`src/rtl/uart_frame_ctrl.sv`:
```
// uart_frame_ctrl: receives framed packets from a UART receiver and writes
// the payload to memory. A frame is HDR, ADDR, LEN, LEN payload bytes and
// CHK, where CHK is the XOR of ADDR, LEN and the payload. It replies with
// ACK or NAK through the UART transmitter. Frames that stall between bytes
// for TIMEOUT_CYC cycles are rejected.
module uart_frame_ctrl #(
  parameter logic [15:0] TIMEOUT_CYC = 16'd52000,
  parameter logic [7:0]  HDR_BYTE    = 8'hA5,
  parameter logic [7:0]  ACK_BYTE    = 8'h06,
  parameter logic [7:0]  NAK_BYTE    = 8'h15
) (
  input  logic       Clk,
  input  logic       Rst_n,
  input  logic [7:0] RxData,
  input  logic       RxDone,
  input  logic       TxDone,
  output logic [7:0] TxData,
  output logic       TxEn,
  output logic       MemWe,
  output logic [7:0] MemAddr,
  output logic [7:0] MemWData,
  output logic       FrameOk,
  output logic       FrameErr,
  output logic       Busy
);

  typedef enum logic [2:0] {
    IDLE,
    GET_ADDR,
    GET_LEN,
    GET_DATA,
    GET_CHK,
    SEND,
    WAIT_TX
  } stateT;

  stateT       state;
  stateT       stateNext;
  logic        rxDoneQ;
  logic        rxDonePrev;
  logic        txDoneQ;
  logic        txDonePrev;
  logic [7:0]  rxByte;
  logic        byteEdge;
  logic        txEdge;
  logic        inFrame;
  logic        timeout;
  logic [15:0] timer;
  logic [7:0]  baseAddr;
  logic [7:0]  chkSum;
  logic [7:0]  remCount;
  logic [7:0]  index;
  logic        ackSel;
  logic        memWeNext;
  logic        frameOkNext;
  logic        frameErrNext;

  assign byteEdge = rxDoneQ & ~rxDonePrev;
  assign txEdge   = txDoneQ & ~txDonePrev;
  assign inFrame  = (state == GET_ADDR) || (state == GET_LEN) ||
                    (state == GET_DATA) || (state == GET_CHK);
  assign timeout  = inFrame && (timer == TIMEOUT_CYC);

  // Register the UART flags and data so edges are detected independently of pulse width.
  always_ff @(posedge Clk or negedge Rst_n) begin
    if (!Rst_n) begin
      rxDoneQ    <= 1'b0;
      rxDonePrev <= 1'b0;
      txDoneQ    <= 1'b0;
      txDonePrev <= 1'b0;
      rxByte     <= 8'h00;
    end else begin
      rxDoneQ    <= RxDone;
      rxDonePrev <= rxDoneQ;
      txDoneQ    <= TxDone;
      txDonePrev <= txDoneQ;
      rxByte     <= RxData;
    end
  end

  // State register.
  always_ff @(posedge Clk or negedge Rst_n) begin
    if (!Rst_n) begin
      state <= IDLE;
    end else begin
      state <= stateNext;
    end
  end

  // Next-state logic; a byte edge always wins over a timeout in the same cycle.
  always_comb begin
    stateNext = state;
    ackSel    = 1'b0;
    case (state)
      IDLE: begin
        if (byteEdge && (rxByte == HDR_BYTE)) stateNext = GET_ADDR;
      end
      GET_ADDR: begin
        if (byteEdge)     stateNext = GET_LEN;
        else if (timeout) stateNext = SEND;
      end
      GET_LEN: begin
        if (byteEdge)     stateNext = (rxByte == 8'h00) ? SEND : GET_DATA;
        else if (timeout) stateNext = SEND;
      end
      GET_DATA: begin
        if (byteEdge) begin
          if (remCount == 8'd1) stateNext = GET_CHK;
        end else if (timeout) begin
          stateNext = SEND;
        end
      end
      GET_CHK: begin
        if (byteEdge) begin
          stateNext = SEND;
          ackSel    = (rxByte == chkSum);
        end else if (timeout) begin
          stateNext = SEND;
        end
      end
      SEND:    stateNext = WAIT_TX;
      WAIT_TX: begin
        if (txEdge) stateNext = IDLE;
      end
      default: stateNext = IDLE;
    endcase
  end

  // Output decode: strobes that are registered next cycle plus direct state outputs.
  always_comb begin
    memWeNext    = (state == GET_DATA) && byteEdge;
    frameOkNext  = (state == GET_CHK) && byteEdge && (rxByte == chkSum);
    frameErrNext = ((state == GET_CHK) && byteEdge && (rxByte != chkSum)) ||
                   (!byteEdge && timeout);
    TxEn         = (state == SEND);
    Busy         = (state != IDLE);
  end

  // Frame datapath: timer, address/checksum/count tracking and registered strobes.
  always_ff @(posedge Clk or negedge Rst_n) begin
    if (!Rst_n) begin
      timer    <= 16'd0;
      baseAddr <= 8'h00;
      chkSum   <= 8'h00;
      remCount <= 8'h00;
      index    <= 8'h00;
      TxData   <= 8'h00;
      MemWe    <= 1'b0;
      MemAddr  <= 8'h00;
      MemWData <= 8'h00;
      FrameOk  <= 1'b0;
      FrameErr <= 1'b0;
    end else begin
      MemWe    <= memWeNext;
      FrameOk  <= frameOkNext;
      FrameErr <= frameErrNext;
      if (inFrame && !byteEdge) timer <= timer + 16'd1;
      else                      timer <= 16'd0;
      if (byteEdge) begin
        case (state)
          GET_ADDR: begin
            baseAddr <= rxByte;
            chkSum   <= rxByte;
            index    <= 8'h00;
          end
          GET_LEN: begin
            chkSum   <= chkSum ^ rxByte;
            remCount <= rxByte;
          end
          GET_DATA: begin
            chkSum   <= chkSum ^ rxByte;
            remCount <= remCount - 8'd1;
            index    <= index + 8'd1;
            MemAddr  <= baseAddr + index;
            MemWData <= rxByte;
          end
          default: ;
        endcase
      end
      if ((state != SEND) && (stateNext == SEND)) begin
        TxData <= ackSel ? ACK_BYTE : NAK_BYTE;
      end
    end
  end

endmodule

```
`config.mk`:
```
export PLATFORM = ihp-sg13g2
export DESIGN_NAME = uart_frame_ctrl
export DESIGN_NICKNAME = d
export VERILOG_FILES = /design/src/rtl/uart_frame_ctrl.sv
export SDC_FILE = /design/constraint.sdc
export NUM_CORES = 1
export LEC_CHECK = 0
export ABC_AREA = 1
export BUFFER_PORTS_ARGS = -buffer_cell sg13g2_buf_2
export CAP_MARGIN = 40
export CORE_MARGIN = 25
export CORE_UTILIZATION = 55
export DETAILED_ROUTE_END_ITERATION = 6
export PLACE_DENSITY = 0.79
export SYNTH_ARGS = -nofsm -noshare
export SYNTH_HDL_FRONTEND = slang
export SYNTH_SLANG_ARGS = --single-unit
```
`constraint.sdc`:
```
create_clock -name Clk -period 1.9 [get_ports Clk]
set_input_delay 0.19 -clock Clk [delete_from_list [all_inputs] [get_ports Clk]]
set_output_delay 0.19 -clock Clk [all_outputs]
set_load 0.01 [all_outputs]
```
`ihp-sg13g2_excerpts/config.mk`:
```
# From ihp-sg13g2/config.mk (excerpt)
# A value set with ?= is a default, which the design's own settings replace.
export DONT_USE_CELLS += \
sg13g2_lgcp_1 \
sg13g2_sighold \
sg13g2_slgcp_1 \
sg13g2_dfrbp_2
export CORE_MARGIN ?= 17.5
export PLACE_DENSITY ?= 0.65
export MIN_ROUTING_LAYER    ?= Metal2
export MAX_ROUTING_LAYER    ?= Metal5
```
`ihp-sg13g2_excerpts/tech.lef`:
```
# From ihp-sg13g2/lef/sg13g2_tech.lef (excerpt)
LAYER Metal1
  TYPE ROUTING ;
  DIRECTION HORIZONTAL ;
  PITCH 0.42 ;
  WIDTH 0.16 ;
END Metal1
LAYER Metal2
  TYPE ROUTING ;
  DIRECTION VERTICAL ;
  PITCH 0.48 ;
  WIDTH 0.20 ;
END Metal2
LAYER Metal3
  TYPE ROUTING ;
  DIRECTION HORIZONTAL ;
  PITCH 0.42 ;
  WIDTH 0.20 ;
END Metal3
LAYER Metal4
  TYPE ROUTING ;
  DIRECTION VERTICAL ;
  PITCH 0.48 ;
  WIDTH 0.20 ;
END Metal4
LAYER Metal5
  TYPE ROUTING ;
  DIRECTION HORIZONTAL ;
  PITCH 0.42 ;
  WIDTH 0.20 ;
END Metal5
# From ihp-sg13g2/lef/sg13g2_stdcell.lef (excerpt)
SITE CoreSite
  CLASS CORE ;
  SIZE 0.48 BY 3.78 ;
END CoreSite
```
`ihp-sg13g2_excerpts/setRC.tcl`:
```
# From ihp-sg13g2/setRC.tcl (excerpt)
# kohm/um and pF/um, for estimates until the routed wires are extracted.
set_layer_rc -layer Metal2 -resistance 2.53519E-03 -capacitance 1.69121E-04
set_layer_rc -layer Metal3 -resistance 1.54329E-03 -capacitance 1.82832E-04
set_layer_rc -layer Metal4 -resistance 6.31424E-04 -capacitance 1.66454E-04
set_layer_rc -layer Metal5 -resistance 6.84051E-04 -capacitance 8.57431E-05
set_wire_rc -signal -resistance 2.07259E-03 -capacitance 1.73072E-04
set_wire_rc -clock -resistance 2.48603E-03 -capacitance 1.44812E-04
```
`ihp-sg13g2_excerpts/cells.lib`:
```
/* Excerpt of the cell library that the flow read, with its values unchanged. It holds, for a
   selection of cell families, the type with the most instances after synthesis. It also covers part
   of the worst setup path after layout. Delay tables are given for some arcs of that path, cut to
   the rows and columns near its slews and loads. The other tables are samples, cut to their first
   index points. Everything else is left out. */
/* ihp-sg13g2/lib/sg13g2_stdcell_typ_1p20V_25C.lib */
library (sg13g2_stdcell_typ_1p20V_25C) {
  delay_model : table_lookup;
  capacitive_load_unit (1,pf);
  leakage_power_unit : "1pW";
  time_unit : "1ns";
  voltage_unit : "1V";
  nom_temperature : 25;
  nom_voltage : 1.2;
  operating_conditions (sg13g2_stdcell_typ_1p20V_25C) {
    process : 1;
    temperature : 25;
    voltage : 1.2;
  }
  power_lut_template (POWER_7x7ds1) {
    variable_1 : input_transition_time;
    variable_2 : total_output_net_capacitance;
  }
  lu_table_template (TIMING_DELAY_7x7ds1) {
    variable_1 : input_net_transition;
    variable_2 : total_output_net_capacitance;
  }
  power_lut_template (passive_POWER_7x1ds1) {
    variable_1 : input_transition_time;
  }
  cell (sg13g2_a21oi_1) {
    area : 9.072;
    cell_leakage_power : 114.477;
    pin (Y) {
      direction : "output";
      function : "!((A1*A2)+B1)";
      max_capacitance : 0.3;
    }
    pin (A1) {
      direction : "input";
      capacitance : 0.00301392;
      rise_capacitance : 0.00298592;
      fall_capacitance : 0.00304192;
    }
    pin (A2) {
      direction : "input";
      capacitance : 0.00304949;
      rise_capacitance : 0.00309582;
      fall_capacitance : 0.00300316;
    }
    pin (B1) {
      direction : "input";
      capacitance : 0.00287829;
      rise_capacitance : 0.0029488;
      fall_capacitance : 0.00280779;
    }
  }
  cell (sg13g2_dfrbpq_1) {
    area : 48.9888;
    cell_leakage_power : 510.516;
    pin (Q) {
      direction : "output";
      function : "IQ";
      max_capacitance : 0.3;
      timing () {
        related_pin : "CLK";
        timing_sense : non_unate;
        timing_type : rising_edge;
        cell_rise (TIMING_DELAY_7x7ds1) {
          index_1 ("0.0186, 0.0966");
          index_2 ("0.001, 0.0234");
          values ( \
            "0.156312, 0.221556", \
            "0.193883, 0.259702" \
          );
        }
      }
    }
    pin (CLK) {
      direction : "input";
      capacitance : 0.00276968;
      rise_capacitance : 0.00296935;
      fall_capacitance : 0.00253673;
      internal_power () {
        rise_power (passive_POWER_7x1ds1) {
          index_1 ("0.0186, 0.0966, 0.174");
          values ( \
            "0.0110468, 0.0106605, 0.0106869" \
          );
        }
      }
    }
    pin (D) {
      direction : "input";
      capacitance : 0.00141962;
      rise_capacitance : 0.00140953;
      fall_capacitance : 0.00142972;
    }
    pin (RESET_B) {
      direction : "input";
      capacitance : 0.00508666;
      rise_capacitance : 0.00509659;
      fall_capacitance : 0.00507838;
    }
    ff (IQ,IQN) {
      clear : "RESET_B'";
      clocked_on : "CLK";
      next_state : "D";
    }
  }
  cell (sg13g2_inv_1) {
    area : 5.4432;
    cell_leakage_power : 63.0032;
    pin (Y) {
      direction : "output";
      function : "!(A)";
      max_capacitance : 0.3;
      timing () {
        related_pin : "A";
        timing_sense : negative_unate;
        timing_type : combinational;
        cell_fall (TIMING_DELAY_7x7ds1) {
          index_1 ("0.0186, 0.0966, 0.174");
          index_2 ("0.001, 0.0234");
          values ( \
            "0.0198838, 0.0721482", \
            "0.0396842, 0.11785", \
            "0.0504068, 0.151895" \
          );
        }
      }
    }
    pin (A) {
      direction : "input";
      capacitance : 0.00286745;
      rise_capacitance : 0.0029192;
      fall_capacitance : 0.00281571;
    }
  }
  cell (sg13g2_nand2_1) {
    area : 7.2576;
    cell_leakage_power : 81.2456;
    pin (Y) {
      direction : "output";
      function : "!(A*B)";
      max_capacitance : 0.3;
    }
    pin (A) {
      direction : "input";
      capacitance : 0.00288593;
      rise_capacitance : 0.00292764;
      fall_capacitance : 0.00284422;
    }
    pin (B) {
      direction : "input";
      capacitance : 0.00297812;
      rise_capacitance : 0.00309603;
      fall_capacitance : 0.0028602;
    }
  }
  cell (sg13g2_nand3_1) {
    area : 9.072;
    pin (Y) {
      direction : "output";
      function : "!(A*B*C)";
      max_capacitance : 0.3;
      timing () {
        related_pin : "A";
        timing_sense : negative_unate;
        timing_type : combinational;
        cell_fall (TIMING_DELAY_7x7ds1) {
          index_1 ("0.0966, 0.174");
          index_2 ("0.001, 0.0234");
          values ( \
            "0.0694206, 0.217081", \
            "0.0856332, 0.252329" \
          );
        }
      }
    }
    pin (A) {
      direction : "input";
      capacitance : 0.00287977;
      rise_capacitance : 0.00291574;
      fall_capacitance : 0.0028438;
    }
    pin (B) {
      direction : "input";
      capacitance : 0.00300949;
      rise_capacitance : 0.00311491;
      fall_capacitance : 0.00290407;
    }
    pin (C) {
      direction : "input";
      capacitance : 0.00297917;
      rise_capacitance : 0.00310025;
      fall_capacitance : 0.00285809;
    }
  }
  cell (sg13g2_nor2_1) {
    area : 7.2576;
    cell_leakage_power : 82.9235;
    pin (Y) {
      direction : "output";
      function : "!(A+B)";
      max_capacitance : 0.3;
      internal_power () {
        related_pin : "B";
        rise_power (POWER_7x7ds1) {
          index_1 ("0.0186, 0.0966");
          index_2 ("0.001, 0.0234");
          values ( \
            "0.00214703, 0.00254861", \
            "0.00206685, 0.00230515" \
          );
        }
      }
    }
    pin (A) {
      direction : "input";
      capacitance : 0.00304068;
      rise_capacitance : 0.00301218;
      fall_capacitance : 0.00306918;
    }
    pin (B) {
      direction : "input";
      capacitance : 0.00291906;
      rise_capacitance : 0.00299277;
      fall_capacitance : 0.00284534;
    }
  }
  cell (sg13g2_nor2b_1) {
    area : 9.072;
    pin (Y) {
      direction : "output";
      function : "!(A+!B_N)";
      max_capacitance : 0.3;
      timing () {
        related_pin : "B_N";
        timing_sense : positive_unate;
        timing_type : combinational;
        cell_rise (TIMING_DELAY_7x7ds1) {
          index_1 ("0.0186, 0.0966");
          index_2 ("0.001, 0.0234");
          values ( \
            "0.0718906, 0.203199", \
            "0.105429, 0.236985" \
          );
        }
      }
    }
    pin (A) {
      direction : "input";
      capacitance : 0.00292348;
      rise_capacitance : 0.00299738;
      fall_capacitance : 0.00284958;
    }
    pin (B_N) {
      direction : "input";
      capacitance : 0.00226593;
      rise_capacitance : 0.00229613;
      fall_capacitance : 0.00223574;
    }
  }
}
```
* Word level (Yosys, flattened, before mapping)
Index checks and enable logic that the tools add are counted.
Storage, ports and cells: register bits after elaboration 90, input bits 12, output and inout port bits 29, logic and storage cells 82
Operators by class: add/sub/neg operators 4, equality and inequality tests 13, mux-type cells 17, bitwise operators 5, reduce and logical (&&, ||, !) cells 26
Operator list (number):
- 8-bit one-hot mux with 2 select lines | 3
- 3-bit two-way mux | 9
- 3-bit one-hot mux with 7 select lines | 1
- 16-bit by 1-bit adder with 16-bit output (second input constant) | 1
- 16-bit equality test (second input constant) | 1
- 16-bit two-way mux | 1
- 3-bit equality test (second input constant) | 4
- 2-bit AND reduction | 5
- 1-bit logical AND | 9
- 8-bit by 1-bit adder with 8-bit output (second input constant) | 1
- 8-bit adder | 1
- 8-bit by 1-bit equality test with 1-bit output (second input constant) | 1
- 8-bit equality test | 1
- 8-bit equality test (second input constant) | 1
- 8-bit zero test | 1
- 8-bit inequality test | 1
- 8-bit by 1-bit subtractor with 8-bit output (second input constant) | 1
- 8-bit bitwise XOR | 1
- 3-bit by 2-bit equality test with 1-bit output (second input constant) | 2
- 2-bit nonzero test | 3
- 5-bit two-way mux | 1
- 1-bit logical OR | 4
- 3-bit by 1-bit equality test with 1-bit output (second input constant) | 1
- 3-bit zero test | 1
- other kinds (7) | 10

* Depth between registers and ports, before layout
word-level depth 10, mapped depth 15, depth with buffers taken out 15

* Worst setup path before layout
Ideal clock, no wire load.
path type flip-flop to flip-flop, start point register timer[0], end point register timer[15], arrival 1142 ps, path slack 638 ps, cell stages (with the launch flop) 14, buffers on the path 0, period minus slack after synthesis 1262 ps, cells stage by stage dfrbpq_1 -> nand2_2 -> inv_4 -> nand2_2 -> nor3_2 -> nand2_2 -> nor2_2 -> nand2_2 -> inv_4 -> nand3b_1 -> nor4_2 -> nand2_2 -> xor2_1 -> nor2_2
Between the ends: word-level cells in the longest chain between the ends 2
Ends and longest elaborated chain:
- start, declared | line 48 | logic [15:0] timer;
- start signal, assigned | line 157 | if (inFrame && !byteEdge) timer <= timer + 16'd1;
- 16-bit by 1-bit adder with 16-bit output | line 157
- 16-bit two-way mux | line 157
No other way between the ends. A chain may end at the register's enable or synchronous reset.

* Final worst setup path
start point register rxDoneQ, end point register index[4]
Between the ends: word-level cells in the longest chain between the ends 2
Ends and longest elaborated chain:
- start, declared | line 39 | logic rxDoneQ;
- start signal, assigned | line 73 | rxDoneQ <= RxDone;
- 1-bit AND | line 58 | assign byteEdge = rxDoneQ & ~rxDonePrev;
- 2-bit AND reduction (no line)
- end signal, assigned | line 173 | index <= index + 8'd1;
- end, declared | line 52 | logic [7:0] index;
No other way between the ends.

* Cells and area after synthesis, for the excerpt's cell types
Cells by type:
- dfrbpq_1 | number 85, area 4164.0 um^2
- nor2_1 | number 79, area 573.4 um^2
- nand2_1 | number 48, area 348.4 um^2
- inv_1 | number 45, area 244.9 um^2
- a21oi_1 | number 42, area 381.0 um^2
- nand3_1 | number 10, area 90.7 um^2
- nor2b_1 | number 3, area 27.2 um^2
- types not in the excerpt (21) | number 136, area 1438.7 um^2
- all cells | number 448, area 7268.4 um^2

* Cell delays on the worst setup path of the routed design
With extracted wires. A load is pins plus wire; the timer also models wire resistance, so a delay can differ from the table's value at that load.
Start of the path: path type flip-flop to flip-flop, launch clock arrival 0.3380 ns
Arc by arc:
- dfrbpq_1 | timing arc CLK -> Q, edge in and out rise -> rise, input wire delay 0.0000 ns, slew at the input 0.0356 ns, fanout 2, load 0.0075 pF, cell delay 0.1834 ns, arrival at the output 0.5213 ns
- nor2b_1 | timing arc B_N -> Y, edge in and out rise -> rise, input wire delay 0.0001 ns, slew at the input 0.0405 ns, fanout 4, load 0.0164 pF, cell delay 0.1718 ns, arrival at the output 0.6932 ns
- inv_1 | timing arc A -> Y, edge in and out rise -> fall, input wire delay 0.0001 ns, slew at the input 0.1492 ns, fanout 5, load 0.0182 pF, cell delay 0.1193 ns, arrival at the output 0.8126 ns
- buf_1 | timing arc A -> X, edge in and out fall -> fall, input wire delay 0.0001 ns, slew at the input 0.0929 ns, fanout 7, load 0.0320 pF, cell delay 0.1596 ns, arrival at the output 0.9724 ns
- nor2_1 | timing arc B -> Y, edge in and out fall -> rise, input wire delay 0.0001 ns, slew at the input 0.1049 ns, fanout 2, load 0.0102 pF, cell delay 0.1202 ns, arrival at the output 1.0927 ns
- inv_1 | timing arc A -> Y, edge in and out rise -> fall, input wire delay 0.0001 ns, slew at the input 0.1104 ns, fanout 3, load 0.0140 pF, cell delay 0.0894 ns, arrival at the output 1.1822 ns
- nor2_1 | timing arc B -> Y, edge in and out fall -> rise, input wire delay 0.0002 ns, slew at the input 0.0673 ns, fanout 4, load 0.0154 pF, cell delay 0.1396 ns, arrival at the output 1.3220 ns
- nand3_1 | timing arc A -> Y, edge in and out rise -> fall, input wire delay 0.0001 ns, slew at the input 0.1451 ns, fanout 2, load 0.0087 pF, cell delay 0.1346 ns, arrival at the output 1.4568 ns
- nor2_1 | timing arc B -> Y, edge in and out fall -> rise, input wire delay 0.0001 ns, slew at the input 0.1096 ns, fanout 2, load 0.0084 pF, cell delay 0.1095 ns, arrival at the output 1.5664 ns
- nor2_1 | timing arc B -> Y, edge in and out rise -> fall, input wire delay 0.0000 ns, slew at the input 0.0975 ns, fanout 1, load 0.0036 pF, cell delay 0.0524 ns, arrival at the output 1.6188 ns
- nor3_1 | timing arc C -> Y, edge in and out fall -> rise, input wire delay 0.0000 ns, slew at the input 0.0404 ns, fanout 1, load 0.0034 pF, cell delay 0.0838 ns, arrival at the output 1.7026 ns
End of the path: arrival 1.7026 ns, data required time 2.1088 ns, path slack 0.4062 ns

==> impl_metrics.py <==
metrics = {
    "clock_network": {
        "root_buffer": "buf_4",
        "postCtsSetupRepairBufs": 0,
        "clock_latency_ps": 340,
        "cts_tree": "done",
        "clk_pin_slew_ps": 40,
        "clock-sinks": 85,
        "cts_resized": 0,
        "cts-buffers-inserted": 17,
        "cts_max_path_buffers": 2,
        "htreeDepth": 4,
    },
    "critical_path": {
        "worst_ep_arrival_time_ps": 1700,
        "endpoint_kind": "flop",
        "path_class": "flop to flop",
        "startpoint_type": "flop",
        "worstPathRequired_ps": 2110,
        "cp_max_fo": 7,
    },
    "floorplanning": {
        "core-area_mm2": 0.01295,
        "die_w_um": 165.0,
        "rows": 30,
        "die_y_um": 165.0,
        "ios": 41,
        "tap_cells": 0,
        "initial_core_util_pct": 56.11,
        "fp.dieArea_mm2": 0.02721,
    },
    "placed_design": {
        "gp_congestion": 0.4832,
        "place_area_mm2": 0.007720,
        "hpwl_mm": 9.296,
        "portBuffers": 36,
    },
    "global_route": {
        "grt_overflow": 0,
        "track_usage_pct": 6.285,
        "grt_pass1_wl_mm": 19.42,
        "grt_pass1_vias": 3132,
        "grt_max_degree": 17,
        "antenna_found_initial": 0,
    },
    "synthesis": {
        "synth_seq_cells": 85,
        "ys_types": 28,
        "yosysTopAreaCell": "dfrbpq_1",
        "syn_area_per_cell_um2": 16.22,
        "yosysSeqAreaShare_pct": 57.29,
        "synth_top_area_share_pct": 57.29,
        "netlist_instances": 448,
        "synth_area_mm2": 0.007268,
        "synthTopCellsByArea": "dfrbpq_1 57%, nor2_1 7.9%, a21oi_1 5.2%",
        "ys.flop_type": "dfrbpq_1",
        "yosysWarnings": 1,
    },
    "route": {
        "drt-initial-drc-count": 237,
        "vias_per_cell": 6.002,
        "wl_per_cell_um": 22.31,
        "finalWirelength_mm": 12.03,
        "first_pass_iters": 4,
        "wl_metal2_mm": 6.577,
        "wl_metal3_mm": 5.017,
        "route.metal4.wl_um": 431,
        "num_vias": 3235,
        "final_antenna_net_count": 0,
        "drcViolationCount": 0,
    },
    "pwr": {
        "cellPowerDensity_mw_per_mm2": 487.9,
        "peakVddDrop_v": 0.006219,
        "power.leakage_nw": 336.2,
    },
    "timing": {
        "timing.fmax_ghz": 0.6694,
        "hold_viol": 0,
        "fin_skew_ps": 6.219,
        "tns_ps": 0,
        "setup_viol": 0,
        "drv_fanout": 1,
        "layout_min_cycle_time_ps": 1494,
        "tightestPinTransition_ps": 268.2,
        "relSlewSlack_pct": 89.31,
        "drv_slew": 0,
        "grt_setup_unrepaired": "no",
        "fin_crit_sh_pct": 78.62,
    },
    "cells_and_area": {
        "nNetsFinal": 542,
        "syn2layout_area_growth_pct": 14.68,
        "seqCellArea_mm2": 0.004164,
        "diodes": 0,
        "fillCellCount": 634,
        "final_cell_area_mm2": 0.008335,
        "multi_input_area_mm2": 0.002718,
        "drive_gt1_share_pct": 13.54,
        "layout_common_cells": "85 x dfrbpq_1, 79 x nor2_1, 56 x inv_1",
        "layout_commonest_cell": "dfrbpq_1",
    },
    "worst_hold_path": {
        "hp-class": "input pin to async pin",
    },
    "status": {
        "outcome": "finished, violations left",
        "failed_checks": "fanout limit",
    },
    "run": {
        "drv_cap": 0,
    },
}
-- metrics by stage --
stage          instances  util, %  worst slack [ps]  hold slack, ps  total power, mW
4_1_cts              539    64.34             407.1           76.32            4.084
6_report             539    64.34             406.2           83.40            4.067
3_3_place_gp         501    59.59             484.9           195.7            2.949
3_5_place_dp         501    59.59             425.4           200.1            2.963
5_1_grt              539    64.34             208.4           66.44            4.211
2_1_floorplan        451        -             637.9           191.1            2.850
-- layer usage --
layer / part of all wire [%] / GRT usage (%) / vias to the layer above
Metal1: - / - / 1694
Metal2: 55 / 16.56 / 1471
Metal3: 42 / 9.275 / 70
Metal4: 3.6 / 0.1692 / 0
Metal5: 0 / 0 / -
-- area by class of cell --
type	instances	share of cell area, %
Sequential cell	85	49.96
Multi-Input combinational cell	300	32.61
Timing Repair Buffer	75	8.468
Clock buffer	17	4.702
Inverter	47	3.200
Clock inverter	11	0.7183
Tie cell	4	0.3483
-- critical path, cell delays in order (launching register included) --
cell and delay (ps):
dfrbpq_1 180, nor2b_1 170, inv_1 120, buf_1 160, nor2_1 120, inv_1 90
nor2_1 140, nand3_1 130, nor2_1 110, nor2_1 50, nor3_1 80
-- registers in the layout, indices dropped and copies added (netlist names) --
signal	count
FrameErr	1
FrameOk	1
MemAddr	8
MemWData	8
MemWe	1
TxData	3
baseAddr	8
chkSum	8
index	8
remCount	8
rxByte	8
rxDonePrev	1
rxDoneQ	1
state	3
timer	16
txDonePrev	1
txDoneQ	1
-- timing repair --
item / CTS / global route
hold endpoints to repair: 10 / 0
hold buffers: 10 / 0
endpoints found under the setup margin: 0 / 0
-- report_power, final --
part | switching (mW) | internal, mW | total, mW
Combinational | 0.201 | 0.132 | 0.333
Clock | 0.461 | 0.653 | 1.11
Sequential | 0.0547 | 2.57 | 2.62
Total | 0.716 | 3.35 | 4.07
-- cells in the mapped netlist, types with 3 or more instances --
library cell   n
nand2b_1       4
a21oi_1       42
nand2_1       48
nor2b_1        3
nand3_1       10
nand4_1        6
nand2_2        7
nor2_2         4
nor2_1        79
xnor2_1        7
dfrbpq_1      85
buf_1         13
xor2_1        15
inv_1         45
nor4_1         7
nor3_1        24
o21ai_1       28
a21o_1         3
nand3b_1       3
-- final timing paths --
kind | from | to | slack, ps | cells past startpoint
worst max-delay path | rxDoneQ | index[4] | 410 | 10
worst min-delay path | Rst_n | timer[8] | 80 | 1
worst max register to register | rxDoneQ | index[4] | 410 | 10
worst min register to register | txDoneQ | txDonePrev | 200 | 0
max in group asynchronous | Rst_n | chkSum[0] | 1280 | 3
min in group Clk | txDoneQ | txDonePrev | 200 | 0
-- cell families after synthesis --
family	share of synthesized area (%)
DFF	57.29
xor gates and xnor gates	4.393
and+or+nand+nor	23.44
other	0.09985
AOI/OAI and AO/OA	9.560
buffers and inverters	5.217
No activity file was read; power rests on OpenSTA's default activity.
